### src/rtl/bht_pkg.sv
// Shared types for the branch history table arbiter: predictor encoding,
// arbiter states and the queued update entry.
package bht_pkg;

  typedef logic [1:0] bht_state_t;

  localparam bht_state_t SNT = 2'b00;
  localparam bht_state_t WNT = 2'b01;
  localparam bht_state_t ST  = 2'b10;
  localparam bht_state_t WT  = 2'b11;

  typedef enum logic {INIT, RUN} arb_state_t;

  // The update entry is sized for the default table; ENTRIES on the top must match.
  localparam int unsigned BHT_ENTRIES = 16;
  localparam int unsigned BHT_IDX_W   = $clog2(BHT_ENTRIES);

  typedef struct packed {
    logic [BHT_IDX_W-1:0] index;
    logic                 mispredicted;
  } upd_entry_t;

endpackage

### src/rtl/bht_access_arbiter_if.sv
// Fetch lookup/response and execute update channels of the BHT arbiter.
interface bht_access_arbiter_if #(
  parameter int unsigned ENTRIES = 16
) ();
  localparam int unsigned IdxW = $clog2(ENTRIES);

  logic            lookup_valid;
  logic            lookup_ready;
  logic [IdxW-1:0] lookup_index;
  logic            resp_valid;
  logic            resp_taken;
  logic            upd_valid;
  logic            upd_ready;
  logic [IdxW-1:0] upd_index;
  logic            upd_mispredicted;

  modport master (
    output lookup_valid, lookup_index, upd_valid, upd_index, upd_mispredicted,
    input  lookup_ready, resp_valid, resp_taken, upd_ready
  );

  modport slave (
    input  lookup_valid, lookup_index, upd_valid, upd_index, upd_mispredicted,
    output lookup_ready, resp_valid, resp_taken, upd_ready
  );
endinterface

### src/rtl/bht_state_next.sv
// Two-bit predictor transition: a miss walks toward the opposite prediction,
// a hit settles into the strong state of the current prediction.
module bht_state_next
  import bht_pkg::*;
(
  input  bht_state_t cur_i,
  input  logic       mispredicted_i,
  output bht_state_t nxt_o
);

  always_comb begin
    nxt_o = cur_i;
    unique case (cur_i)
      SNT: nxt_o = mispredicted_i ? WNT : SNT;
      WNT: nxt_o = mispredicted_i ? ST  : SNT;
      ST:  nxt_o = mispredicted_i ? WT  : ST;
      WT:  nxt_o = mispredicted_i ? SNT : ST;
    endcase
  end

endmodule

### src/rtl/bht_access_arbiter.sv
// Branch history table with a single access slot shared between fetch lookups
// (priority) and a queue of execute-side updates, plus the clear sweep.
module bht_access_arbiter
  import bht_pkg::*;
#(
  parameter int unsigned ENTRIES      = BHT_ENTRIES,
  parameter int unsigned UPD_DEPTH    = 4,
  parameter int unsigned STARVE_LIMIT = 3
) (
  input  logic                       clk,
  input  logic                       rst_n,
  input  logic                       clr,
  bht_access_arbiter_if.slave        bus,
  output logic                       init_done
);

  localparam int unsigned IdxW = $clog2(ENTRIES);
  localparam int unsigned PtrW = $clog2(UPD_DEPTH);
  localparam int unsigned StW  = $clog2(STARVE_LIMIT + 1);

  arb_state_t      state_q, state_d;
  logic [IdxW-1:0] sweep_q, sweep_d;
  logic [PtrW:0]   wr_q, wr_d, rd_q, rd_d;
  logic [StW-1:0]  starve_q, starve_d;
  logic            resp_valid_q, resp_valid_d;
  logic            resp_taken_q, resp_taken_d;

  upd_entry_t fifo_q  [UPD_DEPTH];
  bht_state_t table_q [ENTRIES];

  logic       run, fifo_empty, fifo_full, starved;
  logic       lookup_fire, push, pop;
  upd_entry_t head;
  bht_state_t head_nxt;

  assign run        = (state_q == RUN);
  assign fifo_empty = (wr_q == rd_q);
  assign fifo_full  = (wr_q[PtrW] != rd_q[PtrW]) && (wr_q[PtrW-1:0] == rd_q[PtrW-1:0]);
  assign starved    = !fifo_empty && (starve_q == StW'(STARVE_LIMIT));

  // Readies come from registered state only, so fetch never sees a comb path.
  assign bus.lookup_ready = run && !starved;
  assign bus.upd_ready    = run && !fifo_full;
  assign bus.resp_valid   = resp_valid_q;
  assign bus.resp_taken   = resp_taken_q;
  assign init_done        = run;

  assign lookup_fire = bus.lookup_valid && bus.lookup_ready;
  assign push        = bus.upd_valid && bus.upd_ready;
  assign pop         = run && !lookup_fire && !fifo_empty;
  assign head        = fifo_q[rd_q[PtrW-1:0]];

  bht_state_next u_state_next (
    .cur_i          (table_q[head.index]),
    .mispredicted_i (head.mispredicted),
    .nxt_o          (head_nxt)
  );

  always_comb begin
    state_d = state_q;
    sweep_d = sweep_q;
    unique case (state_q)
      INIT: begin
        sweep_d = sweep_q + 1'b1;
        if (sweep_q == IdxW'(ENTRIES - 1)) state_d = RUN;
      end
      RUN: ;
    endcase
    if (clr) begin
      state_d = INIT;
      sweep_d = '0;
    end
  end

  always_comb begin
    wr_d     = clr ? '0 : wr_q + (PtrW + 1)'(push);
    rd_d     = clr ? '0 : rd_q + (PtrW + 1)'(pop);
    starve_d = '0;
    if (!clr && lookup_fire && !fifo_empty) begin
      starve_d = (starve_q == StW'(STARVE_LIMIT)) ? starve_q : starve_q + 1'b1;
    end
    resp_valid_d = lookup_fire;
    resp_taken_d = lookup_fire && table_q[bus.lookup_index][1];
  end

  always_ff @(posedge clk or negedge rst_n) begin
    if (!rst_n) begin
      state_q      <= INIT;
      sweep_q      <= '0;
      wr_q         <= '0;
      rd_q         <= '0;
      starve_q     <= '0;
      resp_valid_q <= 1'b0;
      resp_taken_q <= 1'b0;
    end else begin
      state_q      <= state_d;
      sweep_q      <= sweep_d;
      wr_q         <= wr_d;
      rd_q         <= rd_d;
      starve_q     <= starve_d;
      resp_valid_q <= resp_valid_d;
      resp_taken_q <= resp_taken_d;
    end
  end

  // Storage arrays carry no reset; the sweep initialises the table.
  always_ff @(posedge clk) begin
    if (state_q == INIT) begin
      table_q[sweep_q] <= SNT;
    end else if (pop) begin
      table_q[head.index] <= head_nxt;
    end
    if (push) begin
      fifo_q[wr_q[PtrW-1:0]] <= '{index: bus.upd_index, mispredicted: bus.upd_mispredicted};
    end
  end

endmodule

### src/flat_wrapper.sv
// flat-port wrapper written by rule: the top's interface ports become plain ports
module bht_access_arbiter_flat import bht_pkg::*;
#(
  parameter int unsigned ENTRIES      = BHT_ENTRIES,
  parameter int unsigned UPD_DEPTH    = 4,
  parameter int unsigned STARVE_LIMIT = 3
)
  (clk, rst_n, clr, init_done, bus_lookup_valid, bus_lookup_index, bus_upd_valid, bus_upd_index, bus_upd_mispredicted, bus_lookup_ready, bus_resp_valid, bus_resp_taken, bus_upd_ready);
  bht_access_arbiter_if #(.ENTRIES(ENTRIES)) bus_i ();
  input  logic clk;
  input  logic rst_n;
  input  logic clr;
  output logic init_done;
  input wire logic [$bits(bus_i.lookup_valid)-1:0] bus_lookup_valid;
  input wire logic [$bits(bus_i.lookup_index)-1:0] bus_lookup_index;
  input wire logic [$bits(bus_i.upd_valid)-1:0] bus_upd_valid;
  input wire logic [$bits(bus_i.upd_index)-1:0] bus_upd_index;
  input wire logic [$bits(bus_i.upd_mispredicted)-1:0] bus_upd_mispredicted;
  output wire logic [$bits(bus_i.lookup_ready)-1:0] bus_lookup_ready;
  output wire logic [$bits(bus_i.resp_valid)-1:0] bus_resp_valid;
  output wire logic [$bits(bus_i.resp_taken)-1:0] bus_resp_taken;
  output wire logic [$bits(bus_i.upd_ready)-1:0] bus_upd_ready;
  assign bus_i.lookup_valid = bus_lookup_valid;
  assign bus_i.lookup_index = bus_lookup_index;
  assign bus_i.upd_valid = bus_upd_valid;
  assign bus_i.upd_index = bus_upd_index;
  assign bus_i.upd_mispredicted = bus_upd_mispredicted;
  assign bus_lookup_ready = bus_i.lookup_ready;
  assign bus_resp_valid = bus_i.resp_valid;
  assign bus_resp_taken = bus_i.resp_taken;
  assign bus_upd_ready = bus_i.upd_ready;
  bht_access_arbiter #(.ENTRIES(ENTRIES), .UPD_DEPTH(UPD_DEPTH), .STARVE_LIMIT(STARVE_LIMIT)) u_core (.clk(clk), .rst_n(rst_n), .clr(clr), .bus(bus_i), .init_done(init_done));
endmodule
### config.mk
export PLATFORM = ihp-sg13g2
export DESIGN_NAME = bht_access_arbiter_flat
export DESIGN_NICKNAME = d
export VERILOG_FILES = /design/src/rtl/bht_pkg.sv /design/src/rtl/bht_access_arbiter_if.sv /design/src/rtl/bht_state_next.sv /design/src/rtl/bht_access_arbiter.sv /design/src/flat_wrapper.sv
export SDC_FILE = /design/constraint.sdc
export NUM_CORES = 1
export LEC_CHECK = 0
export ABC_AREA = 1
export BUFFER_PORTS_ARGS = -buffer_cell sg13g2_buf_1
export CORE_UTILIZATION = 57
export CTS_CLUSTER_SIZE = 5
export DETAILED_ROUTE_END_ITERATION = 10
export HOLD_SLACK_MARGIN = 0.08
export PLACE_DENSITY = 0.81
export SLEW_MARGIN = 20
export SYNTH_ARGS = -nofsm -noshare
export SYNTH_HDL_FRONTEND = slang
export SYNTH_SLANG_ARGS = --single-unit
### constraint.sdc
create_clock -name clk -period 3.95 [get_ports clk]
set_input_delay 0.5925 -clock clk [delete_from_list [all_inputs] [get_ports clk]]
set_output_delay 0.5925 -clock clk [all_outputs]
set_load 0.02 [all_outputs]
### ihp-sg13g2_excerpts/config.mk
# From ihp-sg13g2/config.mk (excerpt)
# The design's config.mk overrides what is set with ?=.
export DONT_USE_CELLS += \
sg13g2_lgcp_1 \
sg13g2_sighold \
sg13g2_slgcp_1 \
sg13g2_dfrbp_2
export IO_PLACER_V ?= Metal2
export IO_PLACER_H ?= Metal3
export MIN_ROUTING_LAYER    ?= Metal2
export MAX_ROUTING_LAYER    ?= Metal5
### ihp-sg13g2_excerpts/tech.lef
# From ihp-sg13g2/lef/sg13g2_tech.lef (excerpt)
LAYER Metal2
  TYPE ROUTING ;
  DIRECTION VERTICAL ;
  PITCH 0.48 ;
  WIDTH 0.20 ;
END Metal2
LAYER Metal3
  TYPE ROUTING ;
  DIRECTION HORIZONTAL ;
  PITCH 0.42 ;
  WIDTH 0.20 ;
END Metal3
LAYER Metal4
  TYPE ROUTING ;
  DIRECTION VERTICAL ;
  PITCH 0.48 ;
  WIDTH 0.20 ;
END Metal4
LAYER Metal5
  TYPE ROUTING ;
  DIRECTION HORIZONTAL ;
  PITCH 0.42 ;
  WIDTH 0.20 ;
END Metal5
# From ihp-sg13g2/lef/sg13g2_stdcell.lef (excerpt)
SITE CoreSite
  CLASS CORE ;
  SIZE 0.48 BY 3.78 ;
END CoreSite
### ihp-sg13g2_excerpts/setRC.tcl
# From ihp-sg13g2/setRC.tcl (excerpt)
# kohm/um and pF/um, for estimates until the routed wires are extracted.
set_layer_rc -layer Metal2 -resistance 2.53519E-03 -capacitance 1.69121E-04
set_layer_rc -layer Metal3 -resistance 1.54329E-03 -capacitance 1.82832E-04
set_layer_rc -layer Metal4 -resistance 6.31424E-04 -capacitance 1.66454E-04
set_layer_rc -layer Metal5 -resistance 6.84051E-04 -capacitance 8.57431E-05
set_wire_rc -signal -resistance 2.07259E-03 -capacitance 1.73072E-04
set_wire_rc -clock -resistance 2.48603E-03 -capacitance 1.44812E-04
### ihp-sg13g2_excerpts/cells.lib
/* An excerpt, not the whole library; the values are those that the flow read. It holds, for a
   selection of cell families, the type with the most total area after synthesis (run 1). It also
   covers part of the worst setup path after layout (run 1). Delay tables are given for some arcs of
   that path. The other tables are samples, cut to their first index points. Everything else is left
   out. */
/* ihp-sg13g2/lib/sg13g2_stdcell_typ_1p20V_25C.lib */
library (sg13g2_stdcell_typ_1p20V_25C) {
  delay_model : table_lookup;
  capacitive_load_unit (1,pf);
  leakage_power_unit : "1pW";
  time_unit : "1ns";
  voltage_unit : "1V";
  nom_temperature : 25;
  nom_voltage : 1.2;
  operating_conditions (sg13g2_stdcell_typ_1p20V_25C) {
    process : 1;
    temperature : 25;
    voltage : 1.2;
  }
  lu_table_template (TIMING_DELAY_7x7ds1) {
    variable_1 : input_net_transition;
    variable_2 : total_output_net_capacitance;
  }
  power_lut_template (passive_POWER_7x1ds1) {
    variable_1 : input_transition_time;
  }
  cell (sg13g2_a21oi_2) {
    area : 14.5152;
    pin (Y) {
      direction : "output";
      function : "!((A1*A2)+B1)";
      timing () {
        related_pin : "A1";
        timing_sense : negative_unate;
        timing_type : combinational;
        cell_rise (TIMING_DELAY_7x7ds1) {
          index_1 ("0.0186, 0.0966, 0.174, 0.3294, 0.6408, 1.263, 2.5074");
          index_2 ("0.001, 0.0468, 0.078, 0.1296, 0.216, 0.36, 0.6");
          values ( \
            "0.0426892, 0.17852, 0.269002, 0.418546, 0.668609, 1.08553, 1.78121", \
            "0.0672979, 0.210893, 0.301835, 0.45173, 0.702437, 1.11971, 1.81559", \
            "0.0802396, 0.238021, 0.330107, 0.480263, 0.7311, 1.14825, 1.84389", \
            "0.0951889, 0.285704, 0.384, 0.537452, 0.789222, 1.20678, 1.90207", \
            "0.110399, 0.361723, 0.476112, 0.64425, 0.905577, 1.32634, 2.02224", \
            "0.124845, 0.46811, 0.612654, 0.813549, 1.10723, 1.55231, 2.25791", \
            "0.1438, 0.608124, 0.804323, 1.06648, 1.4228, 1.93615, 2.69882" \
          );
        }
      }
    }
    pin (A1) {
      direction : "input";
      capacitance : 0.00581304;
      rise_capacitance : 0.00575811;
      fall_capacitance : 0.00586796;
    }
    pin (A2) {
      direction : "input";
      capacitance : 0.00608028;
      rise_capacitance : 0.00617136;
      fall_capacitance : 0.0059892;
    }
    pin (B1) {
      direction : "input";
      capacitance : 0.00564011;
      rise_capacitance : 0.00578165;
      fall_capacitance : 0.00549856;
    }
  }
  cell (sg13g2_dfrbpq_1) {
    area : 48.9888;
    cell_leakage_power : 510.516;
    pin (Q) {
      direction : "output";
      function : "IQ";
    }
    pin (CLK) {
      direction : "input";
      capacitance : 0.00276968;
      rise_capacitance : 0.00296935;
      fall_capacitance : 0.00253673;
      internal_power () {
        rise_power (passive_POWER_7x1ds1) {
          index_1 ("0.0186, 0.0966");
          values ( \
            "0.0110468, 0.0106605" \
          );
        }
      }
    }
    pin (D) {
      direction : "input";
      capacitance : 0.00141962;
      rise_capacitance : 0.00140953;
      fall_capacitance : 0.00142972;
    }
    pin (RESET_B) {
      direction : "input";
      capacitance : 0.00508666;
      rise_capacitance : 0.00509659;
      fall_capacitance : 0.00507838;
    }
    ff (IQ,IQN) {
      clear : "RESET_B'";
      clocked_on : "CLK";
      next_state : "D";
    }
  }
  cell (sg13g2_inv_1) {
    area : 5.4432;
    cell_leakage_power : 63.0032;
    pin (Y) {
      direction : "output";
      function : "!(A)";
    }
    pin (A) {
      direction : "input";
      capacitance : 0.00286745;
      rise_capacitance : 0.0029192;
      fall_capacitance : 0.00281571;
    }
  }
  cell (sg13g2_nand2_1) {
    area : 7.2576;
    cell_leakage_power : 81.2456;
    pin (Y) {
      direction : "output";
      function : "!(A*B)";
    }
    pin (A) {
      direction : "input";
      capacitance : 0.00288593;
      rise_capacitance : 0.00292764;
      fall_capacitance : 0.00284422;
    }
    pin (B) {
      direction : "input";
      capacitance : 0.00297812;
      rise_capacitance : 0.00309603;
      fall_capacitance : 0.0028602;
    }
  }
  cell (sg13g2_nand3_1) {
    area : 9.072;
    pin (Y) {
      direction : "output";
      function : "!(A*B*C)";
      timing () {
        related_pin : "A";
        timing_sense : negative_unate;
        timing_type : combinational;
        cell_rise (TIMING_DELAY_7x7ds1) {
          index_1 ("0.0186, 0.0966, 0.174, 0.3294, 0.6408, 1.263, 2.5074");
          index_2 ("0.001, 0.0234, 0.039, 0.0648, 0.108, 0.18, 0.3");
          values ( \
            "0.0256186, 0.0893872, 0.132626, 0.204086, 0.323584, 0.523091, 0.854981", \
            "0.0492942, 0.132368, 0.176997, 0.248766, 0.368561, 0.568178, 0.900278", \
            "0.0610425, 0.166523, 0.216295, 0.290763, 0.410918, 0.610094, 0.942383", \
            "0.0764684, 0.219743, 0.282208, 0.3685, 0.496372, 0.6983, 1.03041", \
            "0.093772, 0.296743, 0.380926, 0.493789, 0.64748, 0.868578, 1.20932", \
            "0.109851, 0.394886, 0.516224, 0.669968, 0.874703, 1.14801, 1.53438", \
            "0.116703, 0.512206, 0.685813, 0.909425, 1.19502, 1.56868, 2.06045" \
          );
        }
      }
    }
    pin (A) {
      direction : "input";
      capacitance : 0.00287977;
      rise_capacitance : 0.00291574;
      fall_capacitance : 0.0028438;
    }
    pin (B) {
      direction : "input";
      capacitance : 0.00300949;
      rise_capacitance : 0.00311491;
      fall_capacitance : 0.00290407;
    }
    pin (C) {
      direction : "input";
      capacitance : 0.00297917;
      rise_capacitance : 0.00310025;
      fall_capacitance : 0.00285809;
    }
  }
  cell (sg13g2_o21ai_1) {
    area : 9.072;
    cell_leakage_power : 126.64;
    pin (Y) {
      direction : "output";
      function : "!((A1+A2)*B1)";
    }
    pin (A1) {
      direction : "input";
      capacitance : 0.00337155;
      rise_capacitance : 0.00346418;
      fall_capacitance : 0.00327892;
    }
    pin (A2) {
      direction : "input";
      capacitance : 0.0033406;
      rise_capacitance : 0.00352754;
      fall_capacitance : 0.00315366;
    }
    pin (B1) {
      direction : "input";
      capacitance : 0.00320963;
      rise_capacitance : 0.00329962;
      fall_capacitance : 0.00311964;
    }
  }
}
# == Cells and area after synthesis (run 1), for the excerpt's cell types ==
# synth_cells_by_type
lib_cell,count,total_area_um2
dfrbpq_1,67,3282.2
nand2_1,114,827.4
nand3_1,46,417.3
o21ai_1,44,399.2
inv_1,54,293.9
a21oi_2,3,43.5
types not in the excerpt (22),144,1511.3
all cells,472,6774.9

# == Worst setup path after layout (run 1), arc by arc ==
# Extracted parasitics: loads include the wires, and delays are computed at the effective capacitance, not at the whole load.
# layout_launch
path_kind,flip-flop to flip-flop
launch_clock_arrival_ns,0.3317
# layout_path_arcs
lib_cell,pins,edges,wire_delay_in_ns,input_slew_ns,fanout,load_cap_pF,arc_delay_ns
dfrbpq_1,CLK->Q,rise->rise,0.0000,0.0334,8,0.0538,0.3128
inv_8,A->Y,rise->fall,0.0011,0.2224,2,0.0074,0.0460
buf_1,A->X,fall->fall,0.0001,0.0360,8,0.0344,0.1400
nand2_2,A->Y,fall->rise,0.0002,0.1119,1,0.0038,0.0466
nand3_1,A->Y,rise->fall,0.0000,0.0360,8,0.0369,0.2686
nand2_2,A->Y,fall->rise,0.0006,0.3197,6,0.0271,0.1457
buf_1,A->X,rise->rise,0.0002,0.1221,7,0.0258,0.1629
buf_1,A->X,rise->rise,0.0002,0.1116,5,0.0196,0.1422
inv_1,A->Y,rise->fall,0.0001,0.0883,4,0.0163,0.0891
nand2b_1,B->Y,fall->rise,0.0001,0.0702,1,0.0043,0.0546
nand2_1,B->Y,rise->fall,0.0000,0.0413,1,0.0034,0.0526
nand3_1,A->Y,fall->rise,0.0000,0.0412,1,0.0036,0.0404
nand3_1,A->Y,rise->fall,0.0000,0.0674,2,0.0096,0.1148
nand2_1,A->Y,fall->rise,0.0001,0.1046,1,0.0065,0.0664
nand2_2,A->Y,rise->fall,0.0001,0.0523,2,0.0140,0.0677
a21oi_2,A1->Y,fall->rise,0.0002,0.0687,4,0.0151,0.1018
buf_1,A->X,rise->rise,0.0001,0.1038,6,0.0237,0.1520
buf_1,A->X,rise->rise,0.0003,0.1032,8,0.0382,0.1919
nand3_1,A->Y,rise->fall,0.0011,0.1613,1,0.0057,0.1176
nand2_1,A->Y,fall->rise,0.0001,0.0911,1,0.0020,0.0460
# layout_capture
arrival_time_ns,2.6960
t_required_ns,4.1674
path_slack_ns,1.4714

==> metrics.csv, run 1 <==
metric,value,unit
synth.distinct_cells,28,
min_from,u_core.starve_q[0],
synth_area_leader_cell,dfrbpq_1,
routed_wl,11.6,mm
dr.pass1.iters,4,
yosysWarnings,1,
seq_area_frac_synth,0.484,
cts_setup_buffers,0,
grt_max_degree,17,
worst-setup-path-type,flop to flop,
dieArea,20700,um2
clkSinkCount,67,
grt_first_pass_wirelength,19.0,mm
routedWlPerCell,20.2,um
drv_slew,0,
status,finished with violations,
rrSetupSlack,1.47,ns
start_kind,flop,
antenna_found_initial,0,
synth_common_cells,"nand2_1 (114), dfrbpq_1 (67), inv_1 (54)",
clk_pin_slew_worst_paths,0.03,ns
synth.avg_cell_area,14.4,um2
ys_seq_elements,67,
clockBufferDepth,2,
drtIter0Drc,228,
total_power,1520,uW
cts_hold_buf,0,
cts_root_buf,buf_4,
rows,28,
rsz0062_at_grt,false,
pin_count,19,
dp.final_hpwl,9.10,mm
drive_gt1_frac,0.0955,
p_per_area,200,nW/um2
synthFlopType,dfrbpq_1,
min_to,u_core.starve_q[0],
hold_viol,0,
drv_fanout,1,
h-tree-depth,4,
post-route-min-period,2.48,ns
cp_cell_sequence,inv_8 > buf_1 > nand2_2 > nand3_1 > nand2_2 > buf_1 > buf_1 > inv_1 > nand2b_1 > nand2_1 > nand3_1 > nand3_1 > nand2_1 > nand2_2 > a21oi_2 > buf_1 > buf_1 > nand3_1 > nand2_1,
critPathRequiredTime,4.17,ns
syn_area,6770,um2
drv_cap,0,
reg2reg_from,u_core.rd_q[0],
antenna_left,0,
grt_pass1_vias,3106,
finalNetCount,579,
final.fill_count,590,
tightest_slew,0.374,ns
worstHoldPathType,flop to flop,
tap_cells,0,
violations,fanout limit,
slowest_delay,0.31,ns
diodes,0,
ir_drop,1590,uV
synth.most_common_cell,nand2_1,
crit_fanout,8,
skew,0.00652,ns
die_w,144,um
cts_tree,done,
rr_endpoint,u_core.table_q[8][1],
syn_inst,472,
coreArea,11500,um2
area_growth,12.5,%
remaining_drc_errors,0,
start_util,0.590,
leakage,0.274,uW
yosys-top-cells-area,"dfrbpq_1 (48%), nand2_1 (12%), nand3_1 (6.2%), o21ai_1 (5.9%), inv_1 (4.3%)",
numCtsBuffers,17,
setup_viol,0,
arrival,2.70,ns
fmax,403,MHz
setup_tns,0,ns
relSlewSlack,0.851,
critPathCaptureType,flop,
whs,0.285,ns
holdPathStages,1,
clk_latency,0.34,ns
slowest_stage,dfrbpq_1,
die_height,144,um
vias,3157,
cts_resized,0,
overflow,0,
globalplace.congestion,0.460,
vias_per_cell,5.48,
r2r_cells,19,
cpMostUsedCell,buf_1,
grt_use_total,0.0796,
period_share,0.628,
io_buffer_count,18,
synth_top_area_frac,0.484,
## where the power goes
| group | switching, uW | total (uW) | internal, uW |
|---|---|---|---|
| Sequential | 3.73 | 932 | 928 |
| Combinational | 54.2 | 78.6 | 24.3 |
| Clock | 199 | 515 | 315 |
| Total | 257 | 1520 | 1270 |
## state kept, by name, indices dropped and copies added (netlist names)
| name | count |
|---|---|
| u_core.wr_q | 3 |
| u_core.sweep_q | 4 |
| u_core.fifo_q | 20 |
| u_core.bus.resp_taken | 1 |
| u_core.starve_q | 2 |
| u_core.bus.resp_valid | 1 |
| u_core.table_q | 32 |
| u_core.rd_q | 3 |
| u_core.init_done | 1 |
## logic make-up (layout without fill, tap and decap cells)
kind of cell           count (synthesis)  count (layout)  share of synthesized area
AO/OA/AOI/OAI                         74              74                      0.102
other                                  1              52                    0.00107
flip-flops                            67              67                      0.484
AND/OR/NAND/NOR                      251             251                      0.313
XOR/XNOR                               4               4                    0.00857
buffers and inverters                 75             128                     0.0911
## critical path, delay by kind of cell, from the launching register on
| family | cells | cell delay [ns] |
|---|---|---|
| compound gates | 1 | 0.10 |
| simple gates | 11 | 1.03 |
| flops | 1 | 0.31 |
| buf+inv | 7 | 0.92 |
## cell usage in the layout, fill, tap and decap left out
cell / count
a21oi_1: 25
nand3_1: 46
nand3b_1: 8
nor2b_2: 2
nand2_1: 114
buf_8: 16
xnor2_1: 4
tiehi: 52
o21ai_1: 44
buf_4: 1
a22oi_1: 2
inv_8: 1
inv_1: 67
nor4_1: 2
nor2b_1: 1
a21oi_2: 3
dfrbpq_1: 67
nand2b_1: 11
nor2_2: 6
nor2_1: 29
nand2_2: 17
inv_4: 1
buf_1: 37
nand2b_2: 3
nor3_1: 10
inv_2: 5
nand4_1: 2
## routing by layer
| layer | vias to the layer above | GRT usage | wire length, um |
|---|---|---|---|
| Metal2 | 1385 | 0.221 | 6640 |
| Metal5 | - | 0 | 0 |
| Metal4 | 0 | 0.00396 | 494 |
| Metal3 | 68 | 0.109 | 4480 |
| Metal1 | 1704 | - | - |
## stage by stage
stage          cell area [um2]   util  setup WS, ns  instances
2_1_floorplan             7150      -          2.42        523
3_3_place_gp              7160  0.623          1.70        546
3_5_place_dp              7160  0.623          1.51        546
4_1_cts                   7620  0.664          1.49        576
5_1_grt                   7620  0.664          1.20        576
6_report                  7620  0.664          1.47        576
## layout make-up
type	instances	area [um2]	share of cell area
clock inverter	13	70.8	0.00929
timing repair buffer	37	269	0.0352
sequential	67	3280	0.431
multi-input combinational	329	2870	0.377
inverter	61	359	0.0472
clock buffer	17	392	0.0514
tie	52	377	0.0495
## worst max path at each step
| stage | cells after the start | from | to | slack (ns) |
|---|---|---|---|---|
| after floorplan | 16 | u_core.rd_q[0] | u_core.table_q[3][1] | 2.42 |
| after global placement | 14 | u_core.rd_q[0] | u_core.table_q[1][0] | 1.70 |
| after detailed placement | 19 | u_core.rd_q[0] | u_core.table_q[8][1] | 1.51 |
| after CTS | 19 | u_core.rd_q[0] | u_core.table_q[8][1] | 1.49 |
| after global routing | 19 | u_core.rd_q[0] | u_core.table_q[8][1] | 1.20 |
| final | 19 | u_core.rd_q[0] | u_core.table_q[8][1] | 1.47 |
Power figures use the tool's default switching activity.
==> inputs of run 2 (changes only) <==
==> constraint.sdc (replaced) <==
create_clock -name clk -period 2.35 [get_ports clk]
set_input_delay 0.3525 -clock clk [delete_from_list [all_inputs] [get_ports clk]]
set_output_delay 0.3525 -clock clk [all_outputs]
set_load 0.02 [all_outputs]
==> run 2 against run 1 <==
Effect of this change: the run still ends with fanout limit unresolved; maximum frequency increased by 25%; die area unchanged; non-clock buffer count increased by 1; combinational power increased by 68%; flip-flop and latch count unchanged; routed wire length decreased by 3.0%; via count increased by 1.4%; clock skew decreased by 0.0011 ns; final cell count increased by 0.17%; hold slack got worse by 0.070 ns; largest power group unchanged.
==> metrics.csv, run 2 (synthesis results as in run 1) <==
metric,value,unit
routed_wl,11.3,mm
rsz0062_at_grt,false,
diodes,0,
routedWlPerCell,19.5,um
cts_resized,0,
layout_commonest_cell,nand2_1,
grt_pass1_vias,3114,
antenna_found_initial,0,
vias,3201,
io_buffer_count,18,
pin_count,19,
coreArea,11500,um2
period_share,0.847,
holdPathStages,3,
worstHoldPathType,primary input to flop,
grt_use_total,0.0778,
cts_tree,done,
tap_cells,0,
sw_frac_of_total,0.167,
numCtsBuffers,17,
clkSinkCount,67,
dp.final_hpwl,8.84,mm
rows,28,
leakage,0.273,uW
drive_gt1_frac,0.0953,
setup_tns,0,ns
cts_root_buf,buf_4,
crit_cells,16,
setup_viol,0,
slowest_delay,0.31,ns
overflow,0,
clk_pin_slew_worst_paths,0.03,ns
arrival,2.21,ns
vias_per_cell,5.55,
r2r_cells,16,
clockBufferDepth,2,
die_height,144,um
die_w,144,um
cpLargestDelayFamily,simple AND/OR/NAND/NOR gates,
dr.pass1.iters,4,
rr_endpoint,u_core.table_q[3][1],
p_sw,428,uW
antenna_left,0,
total_power,2560,uW
status,finished with violations,
crit_fanout,8,
finalNetCount,580,
seqPwrFrac,0.612,
critPathCaptureType,flop,
reg2reg_from,u_core.rd_q[0],
drv_fanout,1,
final.fill_count,590,
cpMostUsedCell,nand3_1,
worst-setup-path-type,flop to flop,
p_per_area,335,nW/um2
p_int,2130,uW
comb_power_share,0.052,
hold_viol,0,
fmax,503,MHz
drv_slew,0,
crit_buf_inv,4,
remaining_drc_errors,0,
post-route-min-period,1.99,ns
slowest_stage,dfrbpq_1,
cp_cell_sequence,inv_8 > nand2_2 > nand3_1 > nand2_2 > buf_1 > inv_1 > nand2b_1 > nand3_1 > nand3_1 > nand2_1 > nor2_1 > nor2_1 > a21oi_2 > buf_1 > nand3_1 > nand2_1,
drv_cap,0,
mostFrequentLayoutCells,"nand2_1 (114), inv_1 (67), dfrbpq_1 (67)",
drtIter0Drc,207,
ir_drop,4740,uV
critPathRequiredTime,2.57,ns
clk_latency,0.34,ns
grt_max_degree,17,
globalplace.congestion,0.461,
min_from,bus_lookup_valid,
crit_path_start,u_core.rd_q[0],
area_growth,12.6,%
cts_setup_buffers,0,
grt_first_pass_wirelength,18.7,mm
top_register,u_core.table_q,
endpoint,u_core.table_q[3][1],
relSlewSlack,0.873,
start_util,0.590,
skew,0.00540,ns
largest_reg_flops,32,
rrSetupSlack,0.36,ns
violations,fanout limit,
tightest_slew,0.318,ns
start_kind,flop,
dieArea,20700,um2
cts_hold_buf,0,
p_clk_frac,0.336,
h-tree-depth,4,
==> run 2: metal layers <==
| metal | wire length [um] | part of all wire | global-route usage |
|---|---|---|---|
| Metal5 | 0 | 0 | 0 |
| Metal4 | 621 | 0.055 | 0.00176 |
| Metal3 | 4510 | 0.40 | 0.113 |
| Metal2 | 6140 | 0.54 | 0.209 |
==> run 2: final cells by class <==
type / count / area, um2 / share of cell area
timing repair buffer: 38 / 276 / 0.0362
clock buffer: 17 / 392 / 0.0514
inverter: 61 / 359 / 0.0471
sequential: 67 / 3280 / 0.430
multi-input combinational: 329 / 2870 / 0.376
clock inverter: 13 / 70.8 / 0.00928
tie: 52 / 377 / 0.0495
==> run 2: power by group through the flow <==
stage	clock [uW]	combinational [uW]	sequential [uW]
2_1_floorplan	0	105	1580
4_1_cts	876	129	1570
5_1_grt	931	149	1570
3_5_place_dp	0	129	1580
6_report	860	132	1570
3_3_place_gp	0	123	1580
==> run 2: worst register-to-register path, stage by stage, from the launching register on <==
cell	delay, ns
dfrbpq_1	0.31
inv_8	0.05
nand2_2	0.03
nand3_1	0.26
nand2_2	0.17
buf_1	0.15
inv_1	0.09
nand2b_1	0.05
nand3_1	0.07
nand3_1	0.06
nand2_1	0.07
nor2_1	0.07
nor2_1	0.07
a21oi_2	0.08
buf_1	0.17
nand3_1	0.12
nand2_1	0.05
==> run 2: how the worst min path moves through the flow <==
stage,end,slack [ns]
after floorplan,u_core.starve_q[0],0.25
after CTS,u_core.bus.resp_valid,0.21
final,u_core.bus.resp_valid,0.22
after global placement,u_core.starve_q[0],0.27
after detailed placement,u_core.starve_q[0],0.27
after global routing,u_core.bus.resp_valid,0.20
==> run 2: stage by stage <==
step / cells / utilization / worst slack [ns] / hold WS (ns) / cell area (um2)
floorplan: 523 / - / 0.825 / 0.252 / 7150
finish: 577 / 0.664 / 0.360 / 0.216 / 7630
global route: 577 / 0.664 / 0.133 / 0.199 / 7630
CTS: 577 / 0.664 / 0.375 / 0.206 / 7630
global placement: 547 / 0.624 / 0.470 / 0.265 / 7160
detailed placement: 547 / 0.624 / 0.381 / 0.268 / 7160
==> inputs of run 3 (changes only) <==
--- a/config.mk
+++ b/config.mk
@@ -5,13 +5,13 @@
 export SDC_FILE = /design/constraint.sdc
 export NUM_CORES = 1
 export LEC_CHECK = 0
-export ABC_AREA = 1
+export ABC_AREA = 0
 export BUFFER_PORTS_ARGS = -buffer_cell sg13g2_buf_1
 export CORE_UTILIZATION = 57
 export CTS_CLUSTER_SIZE = 5
 export DETAILED_ROUTE_END_ITERATION = 10
 export HOLD_SLACK_MARGIN = 0.08
-export PLACE_DENSITY = 0.81
+export PLACE_DENSITY = 0.82
 export SLEW_MARGIN = 20
 export SYNTH_ARGS = -nofsm -noshare
 export SYNTH_HDL_FRONTEND = slang
==> constraint.sdc (replaced) <==
create_clock -name clk -period 1.95 [get_ports clk]
set_input_delay 0.2925 -clock clk [delete_from_list [all_inputs] [get_ports clk]]
set_output_delay 0.2925 -clock clk [all_outputs]
set_load 0.02 [all_outputs]
==> run 3 against run 2 <==
Effect of this change: the run still ends with fanout limit unresolved; setup slack worse by 0.25 ns; combinational power rose by 8%; hold slack lost 0.053 ns; critical path type unchanged; largest cell class unchanged; largest power group unchanged.
==> metrics.csv, run 3 <==
metric,value,unit
clk_latency,0.33,ns
dieArea,19200,um2
cts_resized,0,
numCtsBuffers,17,
start_util,0.580,
yosysWarnings,1,
dr.pass1.iters,4,
io_buffer_count,18,
violations,fanout limit,
synth_area_leader_cell,dfrbpq_1,
period_share,0.942,
wl_metal3,4.10,mm
drv_cap,0,
globalplace.congestion,0.452,
skew,0.00738,ns
dp.final_hpwl,7.22,mm
crit_path_start,u_core.rd_q[0],
clockBufferDepth,2,
cts_tree,done,
ys_seq_elements,67,
routed_wl,9.40,mm
post-route-min-period,1.84,ns
critPathRequiredTime,2.16,ns
vias,2150,
p_per_area,436,nW/um2
timing.final.ws_setup,0.113,ns
top_register,u_core.table_q,
arrival,2.05,ns
rsz0062_at_grt,false,
crit_fanout,8,
synth_top_area_frac,0.538,
holdPathStages,2,
die_height,138,um
clk_pin_slew_worst_paths,0.03,ns
diodes,0,
fmax,544,MHz
whs,0.163,ns
syn_area,6100,um2
grt_first_pass_wirelength,15.2,mm
overflow,0,
setup_tns,0,ns
tightest_slew,0.375,ns
layout_commonest_cell,dfrbpq_1,
synth_common_cells,"dfrbpq_1 (67), mux2_1 (50), mux4_1 (20)",
drv_slew,0,
r2r_cells,8,
drive_gt1_frac,0.0769,
yosys-top-cells-area,"dfrbpq_1 (54%), mux2_1 (15%), mux4_1 (12%), nand2_1 (2.3%), nor2_1 (2.1%)",
status,finished with violations,
metal4_length,217,um
relSlewSlack,0.850,
drtIter0Drc,170,
synth.most_common_cell,dfrbpq_1,
largest_reg_flops,32,
area_growth,15.0,%
wl_metal2,5.08,mm
rows,27,
h-tree-depth,4,
ir_drop,6920,uV
setup_viol,0,
synth.avg_cell_area,24.6,um2
routedWlPerCell,26.8,um
hold_viol,0,
pin_count,19,
vias_per_cell,6.13,
grt_pass1_vias,2313,
grt_max_degree,17,
worst-setup-path-type,flop to flop,
clkSinkCount,67,
grt_use_total,0.0724,
cts_setup_buffers,0,
antenna_left,0,
start_kind,flop,
cts_root_buf,buf_4,
die_w,138,um
pre_cts_ws,0.113,ns
cts_hold_buf,0,
coreArea,10500,um2
mostFrequentLayoutCells,"dfrbpq_1 (67), tiehi (52), mux2_1 (50)",
syn_inst,248,
min_from,bus_lookup_valid,
leakage,0.260,uW
synthFlopType,dfrbpq_1,
synth.distinct_cells,26,
tap_cells,0,
antenna_found_initial,0,
critPathCaptureType,flop,
remaining_drc_errors,0,
seq_area_frac_synth,0.538,
drv_fanout,1,
worstHoldPathType,primary input to flop,
finalNetCount,354,
reg2reg_from,u_core.rd_q[0],
[run 3: cell count changes after synthesis, moves of 20 or more]
cell	previous run	this run
o21ai_1	44	4
inv_1	54	7
a21oi_1	25	4
nand3_1	46	3
mux4_1	0	20
mux2_1	0	50
nand2_1	114	19
[run 3: where the power goes]
part	switching, uW	internal (uW)
Sequential	9.03	1880
Clock	396	638
Combinational	63.3	78.4
[run 3: cell type report]
cell class,instances,area (um2)
Fill cell,477,3510
Sequential cell,67,3280
Multi-Input combinational cell,163,2610
Clock buffer,17,392
Tie cell,52,377
Timing Repair Buffer,32,250
Clock inverter,13,70.8
Inverter,7,38.1
[run 3: worst max-delay path, cell delays in order, from the launching register on]
cell and delay [ns]:
dfrbpq_1 0.28, mux4_1 0.31, buf_8 0.15, mux4_1 0.23, mux4_1 0.22, and3_1 0.11
nor3_2 0.10, buf_1 0.18, mux2_1 0.15
[run 3: worst paths after layout]
check / end / slack [ns]
max: u_core.table_q[14][1] / 0.11
min: u_core.bus.resp_valid / 0.16
max reg2reg: u_core.table_q[14][1] / 0.11
min reg2reg: u_core.starve_q[0] / 0.27
max in group asynchronous: u_core.starve_q[0] / 1.35
min in group asynchronous: u_core.rd_q[2] / 0.31
[run 3: per-stage QoR]
step	instance area [um2]	util	instances	power, uW
floorplan	6470	-	299	2020
global placement	6560	0.623	321	2040
detailed placement	6560	0.623	321	2050
CTS	7020	0.667	351	3080
global route	7020	0.667	351	3160
finish	7020	0.667	351	3060
[run 3: per-layer routing]
| layer | vias to the layer above | GRT usage | part of all wire |
|---|---|---|---|
| Metal5 | - | 0 | 0 |
| Metal4 | 0 | 0 | 0.023 |
| Metal3 | 27 | 0.110 | 0.44 |
| Metal2 | 1015 | 0.190 | 0.54 |
| Metal1 | 1108 | - | - |
[run 3: kinds of logic (layout without fill, tap and decap cells)]
logic type             after synthesis  after routing  share of synthesized area
buffers and inverters               17             69                     0.0333
multiplexers                        76             76                      0.293
AO/OA/AOI/OAI                        8              8                     0.0119
other                                1             52                    0.00119
XOR/XNOR                            11             11                     0.0262
flip-flops                          67             67                      0.538
AND/OR/NAND/NOR                     68             68                     0.0966
